File: src/rtl/m_serial_adder_pkg.sv
// ---------------------------------------------------------------------------
// m_serial_adder_pkg
// Shared definitions for the bit-serial adder: the sequencer state width and
// state encoding (IDLE=0, RUN=1, DONE=2).
// ---------------------------------------------------------------------------
package m_serial_adder_pkg;

  localparam int ST_W = 2;

  typedef enum logic [ST_W-1:0] {
    ST_IDLE = 2'd0,
    ST_RUN  = 2'd1,
    ST_DONE = 2'd2
  } state_t;

endpackage : m_serial_adder_pkg

File: src/rtl/m_serial_adder_if.sv
// ---------------------------------------------------------------------------
// m_serial_adder_if
// Operand and result handshakes of the bit-serial adder.
//   w_in_valid / w_in_ready : operand handshake, carries w_a, w_b
//                             (and w_sub when SERIAL_ADDER_SUB_EN is defined)
//   w_out_valid / w_out_ready : result handshake, carries w_sum, w_cout
// Modports:
//   master : operand producer / result consumer
//   slave  : the adder itself
// Optional feature macro: SERIAL_ADDER_SUB_EN (adds the w_sub signal).
// ---------------------------------------------------------------------------
interface m_serial_adder_if #(
  parameter int WIDTH = 8
);

  logic             w_in_valid;
  logic             w_in_ready;
  logic [WIDTH-1:0] w_a;
  logic [WIDTH-1:0] w_b;
  logic             w_out_valid;
  logic             w_out_ready;
  logic [WIDTH-1:0] w_sum;
  logic             w_cout;
`ifdef SERIAL_ADDER_SUB_EN
  logic             w_sub;

  modport master (
    output w_in_valid, w_a, w_b, w_sub, w_out_ready,
    input  w_in_ready, w_out_valid, w_sum, w_cout
  );

  modport slave (
    input  w_in_valid, w_a, w_b, w_sub, w_out_ready,
    output w_in_ready, w_out_valid, w_sum, w_cout
  );
`else
  modport master (
    output w_in_valid, w_a, w_b, w_out_ready,
    input  w_in_ready, w_out_valid, w_sum, w_cout
  );

  modport slave (
    input  w_in_valid, w_a, w_b, w_out_ready,
    output w_in_ready, w_out_valid, w_sum, w_cout
  );
`endif

endinterface : m_serial_adder_if

File: src/rtl/m_HA.sv
// ---------------------------------------------------------------------------
// m_HA
// Half-adder primitive.
// Ports:
//   i_a, i_b : input bits
//   o_s      : sum bit   (i_a ^ i_b)
//   o_c      : carry bit (i_a & i_b)
// ---------------------------------------------------------------------------
module m_HA (
  input  logic i_a,
  input  logic i_b,
  output logic o_s,
  output logic o_c
);

  assign o_s = i_a ^ i_b;
  assign o_c = i_a & i_b;

endmodule : m_HA

File: src/rtl/m_full_adder.sv
// ---------------------------------------------------------------------------
// m_full_adder
// Combinational full adder built from two half adders; the two half-adder
// carries can never both be 1, so an OR merges them into the carry out.
// Ports:
//   i_a, i_b : operand bits
//   i_cin    : carry in
//   o_s      : sum bit
//   o_c      : carry out
// ---------------------------------------------------------------------------
module m_full_adder (
  input  logic i_a,
  input  logic i_b,
  input  logic i_cin,
  output logic o_s,
  output logic o_c
);

  logic w_s0;
  logic w_c0;
  logic w_c1;

  m_HA u_ha0 (
    .i_a (i_a),
    .i_b (i_b),
    .o_s (w_s0),
    .o_c (w_c0)
  );

  m_HA u_ha1 (
    .i_a (w_s0),
    .i_b (i_cin),
    .o_s (o_s),
    .o_c (w_c1)
  );

  assign o_c = w_c0 | w_c1;

endmodule : m_full_adder

File: src/rtl/m_serial_adder.sv
// ---------------------------------------------------------------------------
// m_serial_adder
// Bit-serial adder: operands are accepted in parallel, then added one bit per
// clock (LSB first) through a single full adder with a carry flip-flop between
// steps. The WIDTH-bit sum and carry-out are presented on a result handshake.
// Accept edge T -> w_out_valid from T+WIDTH; one addition per WIDTH+2 cycles
// with w_out_ready held high.
// Parameters:
//   WIDTH : operand / sum width, 1..32
// Ports:
//   w_clk   : clock, rising edge
//   w_rst_n : asynchronous active-low reset
//   bus     : m_serial_adder_if.slave (operand and result handshakes)
// Optional feature macro: SERIAL_ADDER_SUB_EN
//   When defined, bus.w_sub=1 at the accept edge turns the operation into
//   w_a - w_b (B inverted, carry seeded with 1); w_cout=1 means no borrow.
// ---------------------------------------------------------------------------
module m_serial_adder
  import m_serial_adder_pkg::*;
#(
  parameter int WIDTH = 8
) (
  input  logic           w_clk,
  input  logic           w_rst_n,
  m_serial_adder_if.slave bus
);

  // Extra counter bit keeps WIDTH=1 (and powers of two) representable.
  localparam int              CNT_W    = $clog2(WIDTH) + 1;
  localparam logic [CNT_W-1:0] LAST_CNT = CNT_W'(WIDTH - 1);

  state_t           r_state;
  state_t           w_next;

  logic [WIDTH-1:0] r_a_sr;
  logic [WIDTH-1:0] r_b_sr;
  logic [WIDTH-1:0] r_sum_sr;
  logic [WIDTH-1:0] r_sum;
  logic             r_carry;
  logic             r_cout;
  logic [CNT_W-1:0] r_cnt;

  logic             w_fa_s;
  logic             w_fa_c;
  logic [WIDTH:0]   w_sum_cat;
  logic [WIDTH-1:0] w_sum_next;
  logic             w_unused_lsb;
  logic             w_accept;
  logic             w_last;
  logic [WIDTH-1:0] w_b_load;
  logic             w_carry_init;
  logic             w_in_ready;
  logic             w_out_valid;

  m_full_adder u_fa (
    .i_a   (r_a_sr[0]),
    .i_b   (r_b_sr[0]),
    .i_cin (r_carry),
    .o_s   (w_fa_s),
    .o_c   (w_fa_c)
  );

  // Right shift of the sum register with the new bit entering at the top;
  // the bit falling off the bottom is never needed.
  assign w_sum_cat    = {w_fa_s, r_sum_sr};
  assign w_sum_next   = w_sum_cat[WIDTH:1];
  assign w_unused_lsb = w_sum_cat[0];

  assign w_accept = (r_state == ST_IDLE) && bus.w_in_valid;
  assign w_last   = (r_state == ST_RUN) && (r_cnt == LAST_CNT);

`ifdef SERIAL_ADDER_SUB_EN
  // Two's complement subtraction: a + ~b + 1.
  assign w_b_load     = bus.w_sub ? ~bus.w_b : bus.w_b;
  assign w_carry_init = bus.w_sub;
`else
  assign w_b_load     = bus.w_b;
  assign w_carry_init = 1'b0;
`endif

  // State register
  always_ff @(posedge w_clk or negedge w_rst_n) begin
    if (!w_rst_n) begin
      r_state <= ST_IDLE;
    end else begin
      r_state <= w_next;
    end
  end

  // Next-state logic
  always_comb begin
    w_next = r_state;
    case (r_state)
      ST_IDLE: if (bus.w_in_valid)  w_next = ST_RUN;
      ST_RUN:  if (w_last)          w_next = ST_DONE;
      ST_DONE: if (bus.w_out_ready) w_next = ST_IDLE;
      default:                      w_next = ST_IDLE;
    endcase
  end

  // Output logic
  always_comb begin
    w_in_ready  = 1'b0;
    w_out_valid = 1'b0;
    case (r_state)
      ST_IDLE: w_in_ready  = 1'b1;
      ST_DONE: w_out_valid = 1'b1;
      default: ;
    endcase
  end

  assign bus.w_in_ready  = w_in_ready;
  assign bus.w_out_valid = w_out_valid;
  assign bus.w_sum       = r_sum;
  assign bus.w_cout      = r_cout;

  // Serial datapath. r_sum/r_cout are separate result registers so the
  // outputs hold still while the next operation shifts through r_sum_sr.
  always_ff @(posedge w_clk or negedge w_rst_n) begin
    if (!w_rst_n) begin
      r_a_sr   <= '0;
      r_b_sr   <= '0;
      r_sum_sr <= '0;
      r_sum    <= '0;
      r_carry  <= 1'b0;
      r_cout   <= 1'b0;
      r_cnt    <= '0;
    end else if (w_accept) begin
      r_a_sr  <= bus.w_a;
      r_b_sr  <= w_b_load;
      r_carry <= w_carry_init;
      r_cnt   <= '0;
    end else if (r_state == ST_RUN) begin
      r_a_sr   <= r_a_sr >> 1;
      r_b_sr   <= r_b_sr >> 1;
      r_sum_sr <= w_sum_next;
      r_carry  <= w_fa_c;
      r_cnt    <= r_cnt + CNT_W'(1);
      if (w_last) begin
        r_sum  <= w_sum_next;
        r_cout <= w_fa_c;
      end
    end
  end

endmodule : m_serial_adder
File: src/flat_wrapper.sv
// flat-port wrapper written by rule: the top's interface ports become plain ports
module m_serial_adder_flat import m_serial_adder_pkg::*;
#(
  parameter int WIDTH = 8
)
  (w_clk, w_rst_n, bus_w_in_valid, bus_w_a, bus_w_b, bus_w_out_ready, bus_w_in_ready, bus_w_out_valid, bus_w_sum, bus_w_cout);
  m_serial_adder_if #(.WIDTH(WIDTH)) bus_i ();
  input  logic w_clk;
  input  logic w_rst_n;
  input wire logic [$bits(bus_i.w_in_valid)-1:0] bus_w_in_valid;
  input wire logic [$bits(bus_i.w_a)-1:0] bus_w_a;
  input wire logic [$bits(bus_i.w_b)-1:0] bus_w_b;
  input wire logic [$bits(bus_i.w_out_ready)-1:0] bus_w_out_ready;
  output wire logic [$bits(bus_i.w_in_ready)-1:0] bus_w_in_ready;
  output wire logic [$bits(bus_i.w_out_valid)-1:0] bus_w_out_valid;
  output wire logic [$bits(bus_i.w_sum)-1:0] bus_w_sum;
  output wire logic [$bits(bus_i.w_cout)-1:0] bus_w_cout;
  assign bus_i.w_in_valid = bus_w_in_valid;
  assign bus_i.w_a = bus_w_a;
  assign bus_i.w_b = bus_w_b;
  assign bus_i.w_out_ready = bus_w_out_ready;
  assign bus_w_in_ready = bus_i.w_in_ready;
  assign bus_w_out_valid = bus_i.w_out_valid;
  assign bus_w_sum = bus_i.w_sum;
  assign bus_w_cout = bus_i.w_cout;
  m_serial_adder #(.WIDTH(WIDTH)) u_core (.w_clk(w_clk), .w_rst_n(w_rst_n), .bus(bus_i));
endmodule
File: config.mk
export PLATFORM = asap7
export DESIGN_NAME = m_serial_adder_flat
export DESIGN_NICKNAME = d
export VERILOG_FILES = /design/src/rtl/m_serial_adder_pkg.sv /design/src/rtl/m_serial_adder_if.sv /design/src/rtl/m_HA.sv /design/src/rtl/m_full_adder.sv /design/src/rtl/m_serial_adder.sv /design/src/flat_wrapper.sv
export SDC_FILE = /design/constraint.sdc
export NUM_CORES = 1
export LEC_CHECK = 0
export ABC_CLOCK_PERIOD_IN_PS = 220
export BUFFER_PORTS_ARGS = -buffer_cell BUFx2_ASAP7_75t_R
export CORE_MARGIN = 1.5
export CORE_UTILIZATION = 35
export CORNER = TC
export DETAILED_ROUTE_END_ITERATION = 12
export SETUP_SLACK_MARGIN = 15.0
export SYNTH_ARGS = -nofsm -noshare
export SYNTH_HDL_FRONTEND = slang
export SYNTH_SLANG_ARGS = --single-unit
File: constraint.sdc
# times in ps, capacitances in fF
create_clock -name w_clk -period 220 [get_ports w_clk]
set_input_delay 0 -clock w_clk [delete_from_list [all_inputs] [get_ports w_clk]]
set_output_delay 0 -clock w_clk [all_outputs]
set_load 0.5 [all_outputs]
---- Yosys cells after proc, flatten, opt, wreduce, memory -nomap -nowiden ----
Cells that the tools add are included.
cells by class
  reduce and logical (&&, ||, !) cells .... 7
  eq/ne operators ......................... 6
  mux-type cells .......................... 14
  $add $sub $neg .......................... 1
  bitwise logic cells ..................... 6
operators by type and width
  operator               number
  $mux W8                4
  $mux W4                2
  $mux W2                3
  $pmux W2 S3            1
  $reduce_and A3 Y1      2
  $add A4 B1 Y4 const B  1
  $eq A4 B3 Y1 const B   1
  $mux W1                4
  $ne A2 B2 Y1 const B   2
  $and A1 B1 Y1          2
  $eq A2 B1 Y1 const B   1
  $eq A2 B2 Y1 const B   1
  $logic_and A1 B1 Y1    2
  $logic_not A2 Y1       1
  $ne A2 B1 Y1 const B   1
  $reduce_and A2 Y1      1
  $reduce_bool A2 Y1     1
  $xor A1 B1 Y1          2
  $not A1 Y1             1
  $or A1 B1 Y1           1
word-level totals
  output and inout bits ................... 11
  flip-flop bits (word level) ............. 40
  input bits .............................. 20
  logic and storage cells ................. 42

---- Longest topological paths before layout ----
Gate-level depths: netlist of the first run.
  depth after elaboration ................. 5
  mapped depth ............................ 6

---- By module ----
A second synthesis of the first run with hierarchy kept.
unflattened totals
  cell total of the unflattened synthesis .. 159
  area, all modules ....................... 26.244 um^2
modules (own cells, without submodules)
  module          area an instance (um^2)  cells an instance  instances
  m_serial_adder  25.544                   154                1
  m_HA            0.262                    2                  2
  m_full_adder    0.175                    1                  1

---- Worst setup path before layout of the first run ----
OpenSTA, ideal clock, no wires.
  path type ............................... register to register
  start ................................... register u_core.r_state[0]
  end ..................................... register u_core.r_cnt[2]
  buffers on the path ..................... 2
  library setup time ...................... 28.6 ps
  path slack .............................. -14.0 ps
  cell stages (with the launch flop) ...... 7
  arrival ................................. 205.4 ps
  required time ........................... 191.4 ps
  clock period less this slack ............ 234.0 ps
  cells stage by stage .................... DFFASRHQNx1 -> INVx1 -> BUFx3 -> NAND2x1 -> BUFx3 -> OA21x2 -> OAI21x1
between the ends
  longest elaborated chain between the ends .. 3
ends and longest elaborated chain
  what                                           line                   text
  start: declaration                             m_serial_adder.sv:32   state_t r_state;
  start signal: assignment                       m_serial_adder.sv:86   r_state <= w_next;
  $logic_not A2 Y1                               m_serial_adder.sv:69   assign w_accept = (r_state == ST_IDLE) && bus.w_in_valid;
  $logic_and A1 B1 Y1                            m_serial_adder.sv:69
  $mux W4 or $reduce_bool A2 Y1 (tied branches)  --
  end signal: assignment                         m_serial_adder.sv:138  r_cnt <= r_cnt + CNT_W'(1);
  end: declaration                               m_serial_adder.sv:41   logic [CNT_W-1:0] r_cnt;
Several ways; a longest one is shown, not always the timed one.
A chain may end at the register's enable or synchronous reset.

---- Worst setup path in the final report of the first run ----
  start ................................... register u_core.r_cnt[0]
  end ..................................... register u_core.r_sum[0] (netlist: u_core.bus.w_sum[0])
between the ends
  longest elaborated chain between the ends .. 3
ends and longest elaborated chain
  what                         line                   text
  $eq A4 B3 Y1                 m_serial_adder.sv:70   assign w_last = (r_state == ST_RUN) && (r_cnt == LAST_CNT);
  $logic_and A1 B1 Y1          m_serial_adder.sv:70
  $reduce_and A3 Y1 (no line)  --
  end signal: assignment       m_serial_adder.sv:140  r_sum <= w_sum_next;
  end: declaration             m_serial_adder.sv:38   logic [WIDTH-1:0] r_sum;
No other way between the ends.

==> impl_metrics.py, run 1 <==
metrics = {
    "detailed_routing": {
        "vias": 2001,
        "wl_per_cell_microns": 1.50,
        "drtAntennaViolNets": 0,
        "wirelength_microns": 536,
        "dr.pass1.iters": 4,
        "drcViolationCount": 0,
        "drt_iter0_markers": 62,
        "via_per_inst": 5.61,
    },
    "yosys": {
        "synth_area_sq_um": 25.6,
        "avgSynthCellArea_sq_um": 0.166,
        "synth_area_leaders": "DFFASRHQNx1, AO222x2, AOI21x1, INVx1, AND2x2",
        "synth-seq-cells": 39,
        "synth_cell_type_count": 22,
        "synth.yosys.seq_area_share_pct": 57.8,
        "yosysTopAreaCell": "DFFASRHQNx1",
        "synth_top_cell_area_share_pct": 57.8,
        "netlist_instances": 154,
        "synth_warnings": 1,
    },
    "layout": {
        "fin_nets": 315,
        "layout_commonest_cell": "BUFx2",
        "layout-drive-gt1-share_pct": 49.8,
        "syn_to_final_growth_pct": 46.4,
        "final_util_pct": 52.5,
        "diodes": 0,
        "final_cell_mix": "BUFx2, DFFASRHQNx1, TIEHIx1, INVx1, AOI21x1",
        "fillers": 396,
    },
    "placed_design": {
        "dpl.hpwl_microns": 331,
        "place_congestion": 0.508,
        "io_buffers": 30,
        "pre_cts_ws_ps": -1.57,
    },
    "critical_path": {
        "startpoint_type": "flop",
        "crit_required_ps": 256,
        "worst-setup-path-type": "flop to flop",
        "critPathCaptureType": "flop",
        "worst-path-max-fanout": 5,
        "arrival_ps": 258,
    },
    "sta": {
        "fin_crit_sh_pct": 101,
        "worst_slew_pin_slew_ps": 170,
        "finalSetupViolations": 6,
        "setup_tns_ps": -10.5,
        "clock.fmax_mhz": 4490,
        "slew_headroom_pct": 46.7,
        "finClkSkew_ps": 6.74,
        "final-hold-violation-count": 1,
        "rsz0062_at_grt": "yes",
        "whs_ps": -1.18,
        "finalWorstSetupSlack_ps": -2.79,
        "drv_slew": 0,
        "finalCriticalPeriod_ps": 223,
    },
    "clocking": {
        "clk_latency_ps": 55,
        "clockBufferDepth": 2,
        "cts_made_buffers": 5,
        "cts_tree": "built",
        "cts-root-buf": "BUFx2",
        "clkTransAtPathRegs_ps": 40,
        "cts_sinks": 39,
        "h-tree-depth": 2,
    },
    "power": {
        "p_leak_nw": 25.3,
        "total_power_mw": 0.980,
        "vdd_drop_max_mv": 5.61,
        "pwr_density_cell_nw_per_um2": 26200,
    },
    "run_status": {
        "violations": "hold timing, setup timing",
        "status": "complete, but fails checks",
    },
    "grt": {
        "grt_pass1_wl_microns": 862,
        "grt_start_max_net_pins": 40,
        "overflow": 0,
        "grt.total_usage_pct": 4.96,
        "grt_pass1_vias": 1909,
    },
    "floorplanning": {
        "ios": 31,
        "chipHeight_microns": 11.6,
        "initial_core_util_pct": 35.8,
        "die_area_sq_um": 133,
        "core-area_sq_um": 71.4,
        "rows": 31,
        "fp.dieW_microns": 11.6,
    },
    "flow_run": {
        "drv_cap": 0,
    },
    "worst_hold_path": {
        "hold_path.class": "input pin to async pin",
    },
}
-- registers in the layout, indices dropped and copies added (netlist names) --
name	count
u_core.r_a_sr	8
u_core.bus.w_cout	1
u_core.r_state	2
u_core.r_cnt	4
u_core.r_carry	1
u_core.r_b_sr	8
u_core.r_sum_sr	7
u_core.bus.w_sum	8
-- power by group --
group	leakage, nW	internal [mW]	switching (mW)
Clock	0.563	0.0314	0.0710
Combinational	18.1	0.265	0.229
Sequential	6.69	0.329	0.0545
Total	25.3	0.626	0.354
-- critical path, stage by stage (launching register included) --
cell and delay (ps):
DFFASRHQNx1 70, OR3x1 40, OR4x2 52, AND2x2 28
AOI21x1 11
-- worst paths after layout --
check	startpoint	to	slack, ps	cells past startpoint
worst min register to register	u_core.r_sum_sr[1]	u_core.bus.w_sum[0]	57	1
max in group asynchronous	w_rst_n	u_core.r_cnt[3]	179	3
min in group w_clk	bus_w_b[6]	u_core.r_b_sr[6]	4	4
worst max register to register	u_core.r_cnt[0]	u_core.bus.w_sum[0]	-3	4
worst min-delay path	w_rst_n	u_core.r_a_sr[4]	-1	3
worst max-delay path	u_core.r_cnt[0]	u_core.bus.w_sum[0]	-3	4
-- metrics by stage --
step	instances	instance area, sq um	hold slack, ps
2_1_floorplan	192	27.5	-21.2
3_3_place_gp	287	31.7	29.2
3_5_place_dp	287	31.7	29.5
4_1_cts	353	36.9	0.452
5_1_grt	357	37.5	0.629
6_report	357	37.5	-1.18
-- layout make-up --
cell class | count | area (sq um) | area share [%]
Multi-Input combinational cell | 76 | 9.08 | 24.2
Clock inverter | 2 | 0.146 | 0.389
Timing Repair Buffer | 102 | 8.11 | 21.6
Inverter | 31 | 1.40 | 3.74
Tap cell | 62 | 1.81 | 4.82
Clock buffer | 6 | 0.437 | 1.17
Sequential cell | 39 | 14.8 | 39.5
Tie cell | 39 | 1.71 | 4.55
-- cells in the mapped netlist (all sizes together) --
cell,number
AND2,12
AND3,9
AO21,5
AO222,14
AO32,2
AOI21,16
BUF,8
DFFASRHQN,39
FA,1
INV,31
NAND2,1
NOR2,3
OA21,3
OAI21,3
OAI22,1
OR2,1
OR3,1
OR4,3
TIEHI,1
-- layer usage --
metal,vias to the layer above,global-route usage [%],wire [microns]
M7,-,0,0
M6,0,0,0
M5,0,2.90,41
M4,34,1.30,39
M3,116,9.89,265
M2,1081,10.2,189
M1,770,-,-
-- cells by family after synthesis --
group                      share of synthesized area [%]
buffers and inverters                               8.09
and+or+nand+nor                                     10.5
AOI/OAI and AO/OA                                   22.6
adders and majority gates                          0.798
DFF                                                 57.8
other                                              0.171
-- what timing repair did --
item	CTS	global route
gates cloned	1	1
resized for setup	8	7
hold buffers	52	2
pin swaps	5	10
hold endpoints to repair	60	2
setup buffers	5	1
endpoints found under the setup margin	27	34
Power figures use the tool's default switching activity.
==> run 2: changes to the inputs <==
--- a/config.mk
+++ b/config.mk
@@ -11,7 +11,6 @@
 export CORE_UTILIZATION = 35
 export CORNER = TC
 export DETAILED_ROUTE_END_ITERATION = 12
-export SETUP_SLACK_MARGIN = 15.0
 export SYNTH_ARGS = -nofsm -noshare
 export SYNTH_HDL_FRONTEND = slang
 export SYNTH_SLANG_ARGS = --single-unit
==> run 2 against run 1 <==
The run ends with setup timing unresolved. Register-to-register slack about the same. Global-route usage fell by 0.28 points. Clock-buffer cell count unchanged. Via count shrank 4.3%. Die area is the same. Utilization down 0.88 points. Sequential cell count unchanged. Setup slack got worse by 0.33 ps. Cell area down 1.7%. Largest cell class unchanged. Total power down 2.3%. Critical path depth unchanged. Clock power about the same.
==> impl_metrics.py, run 2 (synthesis results as in run 1) <==
metrics = {
    "run_status": {
        "status": "complete, but fails checks",
        "violations": "setup timing",
    },
    "clocking": {
        "h-tree-depth": 2,
        "clk_latency_ps": 54,
        "cts_made_buffers": 5,
        "cts-root-buf": "BUFx2",
        "clkTransAtPathRegs_ps": 36,
        "cts_sinks": 39,
        "clockBufferDepth": 2,
        "cts_tree": "built",
    },
    "critical_path": {
        "startpoint_type": "flop",
        "worst-setup-path-type": "flop to flop",
        "reg2reg_slack_ps": -3,
        "critPathCaptureType": "flop",
        "crit_required_ps": 255,
        "arrival_ps": 258,
        "worst-path-max-fanout": 9,
    },
    "detailed_routing": {
        "vias": 1914,
        "drt_iter0_markers": 52,
        "via_per_inst": 5.41,
        "wirelength_microns": 493,
        "drcViolationCount": 0,
        "drtAntennaViolNets": 0,
        "dr.pass1.iters": 4,
        "wl_per_cell_microns": 1.39,
    },
    "sta": {
        "finalCriticalPeriod_ps": 223,
        "rsz0062_at_grt": "yes",
        "slew_headroom_pct": 46.5,
        "finClkSkew_ps": 5.07,
        "finalSetupViolations": 7,
        "fin_crit_sh_pct": 101,
        "drv_slew": 0,
        "worst_slew_pin_slew_ps": 171,
        "clock.fmax_mhz": 4480,
        "finalWorstSetupSlack_ps": -3.11,
        "final-hold-violation-count": 0,
    },
    "power": {
        "vdd_drop_max_mv": 5.32,
        "pwr-share-comb_pct": 49.4,
        "pwr_density_cell_nw_per_um2": 26000,
        "p_int_mw": 0.614,
        "swShare_pct": 35.9,
        "p_leak_nw": 24.2,
        "p_switching_mw": 0.344,
        "seqPwrFrac_pct": 40.0,
        "clockPowerShare_pct": 10.6,
    },
    "placed_design": {
        "post-place-cells": 289,
        "dpl.hpwl_microns": 330,
        "io_buffers": 30,
        "place_congestion": 0.504,
    },
    "floorplanning": {
        "ios": 31,
        "die_area_sq_um": 133,
        "initial_core_util_pct": 35.8,
        "rows": 31,
        "core-area_sq_um": 71.4,
        "fp.dieW_microns": 11.6,
        "chipHeight_microns": 11.6,
    },
    "grt": {
        "grt_use_m3_pct": 9.39,
        "grt.total_usage_pct": 4.68,
        "grt_start_max_net_pins": 40,
        "grtUsagem2_pct": 9.74,
        "grt_pass1_wl_microns": 824,
        "overflow": 0,
        "m4_usage_pct": 1.15,
        "grt_pass1_vias": 1818,
        "gr-max-usage-layer": "M2",
    },
    "layout": {
        "fin_nets": 312,
        "layout-drive-gt1-share_pct": 49.0,
        "diodes": 0,
        "final_util_pct": 51.6,
        "syn_to_final_growth_pct": 44.0,
        "layout_commonest_cell": "BUFx2",
        "finalNonFillerCells": 354,
        "final_cell_mix": "BUFx2, DFFASRHQNx1, TIEHIx1, INVx1, AOI21x1",
    },
    "flow_run": {
        "drv_cap": 0,
    },
    "worst_hold_path": {
        "hold_path.class": "input pin to async pin",
    },
}
[run 2: cell types whose count changed in the layout (fill, tap and decap cells not counted), moves of 2 or more]
cell / before / now
AND2x2: 9 / 11
AND2x4: 3 / 1
BUFx2: 88 / 90
BUFx6f: 6 / 3
INVx1: 28 / 30
INVx2: 3 / 1
[run 2: per-stage QoR]
stage               worst slack [ps]  hold slack (ps)  cell area, sq um  total power [mW]  TNS, ps
floorplan                      -6.51            -21.2              27.3             0.731    -56.0
global placement                1.31             27.7              31.7             0.821        0
detailed placement             0.335             28.3              31.7             0.823        0
CTS                            -3.01             1.45              36.4             0.940    -23.8
global route                   -9.57             2.20              36.8             0.996    -62.1
finish                         -3.11             3.40              36.8             0.958    -12.1
[run 2: worst paths after layout]
check                                      endpoint          startpoint  cells past startpoint
worst max-delay path            u_core.bus.w_sum[1]     u_core.r_cnt[0]                      4
worst min-delay path             u_core.r_sum_sr[1]             w_rst_n                      3
worst max register to register  u_core.bus.w_sum[1]     u_core.r_cnt[0]                      4
worst min register to register  u_core.bus.w_sum[0]  u_core.r_sum_sr[1]                      1
max in group asynchronous          u_core.r_a_sr[1]             w_rst_n                      3
min in group w_clk                 u_core.r_b_sr[6]          bus_w_b[6]                      4
[run 2: layout make-up]
class,count,area [sq um]
well taps,62,1.81
clock inverters,2,0.146
multi-input cells,75,8.86
tie cells,39,1.71
clock buffers,6,0.437
fillers,385,34.6
flip-flops and latches,39,14.8
repair buffers,100,7.73
inverters,31,1.37
[run 2: timing repair]
action / CTS / global route
hold buffers: 54 / 0
pin swaps: 1 / 3
setup endpoints to repair: 12 / 30
endpoints found under the hold margin: 60 / 0
resized for setup: 1 / 6
setup buffers: 1 / 2
[run 2: worst max-delay path, cell delays in order, from the launching register on]
cell         delay (ps)
DFFASRHQNx1          71
OR3x1                36
OR4x2                56
AND2x2               30
AOI21x1              12
[run 2: routing by layer]
| metal | wire length, microns | part of all wire (%) |
|---|---|---|
| M2 | 192 | 39 |
| M5 | 39 | 7.9 |
| M3 | 239 | 48 |
| M7 | 0 | 0 |
| M6 | 0 | 0 |
| M4 | 23 | 4.7 |
[run 2: power by group through the flow]
stage          logic, mW  registers, mW  clock network (mW)
3_3_place_gp       0.430          0.391                   0
6_report           0.473          0.383               0.101
4_1_cts            0.452          0.384               0.105
3_5_place_dp       0.432          0.391                   0
2_1_floorplan      0.341          0.390                   0
5_1_grt            0.498          0.388               0.109
==> run 3: changes to the inputs <==
--- a/config.mk
+++ b/config.mk
@@ -6,11 +6,11 @@
 export NUM_CORES = 1
 export LEC_CHECK = 0
 export ABC_CLOCK_PERIOD_IN_PS = 220
-export BUFFER_PORTS_ARGS = -buffer_cell BUFx2_ASAP7_75t_R
 export CORE_MARGIN = 1.5
 export CORE_UTILIZATION = 35
 export CORNER = TC
 export DETAILED_ROUTE_END_ITERATION = 12
+export DONT_BUFFER_PORTS = 1
 export SYNTH_ARGS = -nofsm -noshare
 export SYNTH_HDL_FRONTEND = slang
 export SYNTH_SLANG_ARGS = --single-unit
==> run 3 against run 2 <==
Sequential share of layout area grew 0.78 points. Clock power grew 27%. The flow now finishes without violations. Utilization shrank 0.98 points. First-iteration DRC count grew 13%. Combinational power shrank 5.7%. Via count grew 1.3%. Largest power group unchanged. Largest cell class unchanged. Fmax grew 1.6%. Final cell count shrank 3.1%.
==> impl_metrics.py, run 3 (synthesis results as in run 1) <==
metrics = {
    "layout": {
        "layout-drive-gt1-share_pct": 45.9,
        "diodes": 0,
        "final_util_pct": 50.6,
        "layout_commonest_cell": "BUFx2",
        "syn_to_final_growth_pct": 41.3,
        "final_cell_mix": "BUFx2, DFFASRHQNx1, TIEHIx1, INVx1, AOI21x1",
        "fin_nets": 301,
    },
    "sta": {
        "finalCriticalPeriod_ps": 220,
        "drv_slew": 0,
        "fin_crit_sh_pct": 99.8,
        "whs_ps": 7.24,
        "clock.fmax_mhz": 4560,
        "slew_headroom_pct": 48.2,
        "final-hold-violation-count": 0,
        "finClkSkew_ps": 5.53,
        "setup_tns_ps": 0,
        "finalSetupViolations": 0,
        "rsz0062_at_grt": "yes",
        "finalWorstSetupSlack_ps": 0.486,
        "worst_slew_pin_slew_ps": 166,
    },
    "clocking": {
        "h-tree-depth": 2,
        "clkTransAtPathRegs_ps": 36,
        "cts_sinks": 39,
        "cts-root-buf": "BUFx2",
        "cts_resized": 0,
        "cts_tree": "built",
        "clk_latency_ps": 53,
        "clockBufferDepth": 2,
        "cts_made_buffers": 5,
    },
    "power": {
        "clockPowerShare_pct": 13.4,
        "pwr_density_cell_nw_per_um2": 26500,
        "p_int_mw": 0.617,
        "p_leak_nw": 23.6,
        "seqPwrFrac_pct": 40.0,
        "p_switching_mw": 0.340,
        "pwr-share-comb_pct": 46.6,
        "total_power_mw": 0.957,
        "vdd_drop_max_mv": 5.68,
        "swShare_pct": 35.5,
    },
    "floorplanning": {
        "rows": 31,
        "chipHeight_microns": 11.6,
        "die_area_sq_um": 133,
        "ios": 31,
        "initial_core_util_pct": 35.8,
        "core-area_sq_um": 71.4,
        "fp.dieW_microns": 11.6,
    },
    "critical_path": {
        "worst-path-max-fanout": 17,
        "crit_required_ps": 257,
        "worst-setup-path-type": "flop to flop",
        "arrival_ps": 256,
        "critPathCaptureType": "flop",
        "startpoint_type": "flop",
    },
    "grt": {
        "grt_pass1_wl_microns": 873,
        "grt_pass1_vias": 1828,
        "grt.total_usage_pct": 5.07,
        "grt_start_max_net_pins": 40,
        "overflow": 0,
    },
    "detailed_routing": {
        "wl_m2_microns": 190,
        "route.m3.wl_microns": 269,
        "via_per_inst": 5.65,
        "vias": 1939,
        "drtAntennaViolNets": 0,
        "route.m4.wl_microns": 39,
        "drcViolationCount": 0,
        "wirelength_microns": 544,
        "dr.pass1.iters": 4,
        "wl_per_cell_microns": 1.59,
        "drt_iter0_markers": 59,
    },
    "placed_design": {
        "io_buffers": 0,
        "pre_cts_ws_ps": 3.35,
        "place_congestion": 0.493,
        "dpl.hpwl_microns": 325,
    },
    "worst_hold_path": {
        "hold_path.class": "input pin to flop",
    },
    "run_status": {
        "status": "finished, final reports clean",
    },
    "flow_run": {
        "drv_cap": 0,
    },
}
run 3: final cells by class:
class	count	area [sq um]
inverter	31	1.37
multi-input combinational	76	8.79
clock buffer	7	0.744
sequential	39	14.8
tie	39	1.71
clock inverter	1	0.0729
tap	62	1.81
timing repair buffer	88	6.87
fill	355	35.3
run 3: final timing paths:
check | startpoint | end | slack, ps | depth (start not counted)
worst max-delay path | u_core.r_state[0] | u_core.r_cnt[1] | 0.5 | 4
worst min-delay path | bus_w_b[6] | u_core.r_b_sr[6] | 7 | 4
worst max register to register | u_core.r_state[0] | u_core.r_cnt[1] | 0.5 | 4
worst min register to register | u_core.r_sum_sr[3] | u_core.bus.w_sum[2] | 57 | 1
max in group asynchronous | w_rst_n | u_core.bus.w_sum[1] | 178 | 3
min in group asynchronous | w_rst_n | u_core.bus.w_cout | 8 | 3
run 3: layer usage:
metal / vias up / global-route usage [%] / share of wire (%)
M6: 0 / 0 / 0
M2: 1062 / 10.2 / 35
M1: 742 / - / -
M5: 0 / 3.17 / 8.3
M3: 100 / 10.3 / 49
M7: - / 0 / 0
M4: 35 / 1.24 / 7.2
run 3: timing repair:
item / in CTS / in global routing
hold endpoints to repair: 62 / 0
cloned: 0 / 1
hold buffers: 73 / 0
setup endpoints to repair: 1 / 12
pin swaps: 1 / 1
setup buffers: 0 / 2
run 3: power groups by stage:
| stage | Clock [mW] | Sequential, mW | Combinational [mW] |
|---|---|---|---|
| detailed placement | 0 | 0.391 | 0.400 |
| CTS | 0.131 | 0.383 | 0.429 |
| floorplan | 0 | 0.390 | 0.341 |
| finish | 0.128 | 0.383 | 0.446 |
| global placement | 0 | 0.390 | 0.397 |
| global route | 0.135 | 0.389 | 0.470 |
run 3: through the flow:
| step | std cells | cell area (sq um) |
|---|---|---|
| detailed placement | 259 | 29.7 |
| global route | 343 | 36.1 |
| CTS | 340 | 35.9 |
| global placement | 259 | 29.7 |
| finish | 343 | 36.1 |
| floorplan | 192 | 27.3 |
run 3: critical path: stages (launching register included):
cell,delay (ps)
DFFASRHQNx1,77
INVx2,23
AND2x2,49
AO21x1,29
OA21x2,21
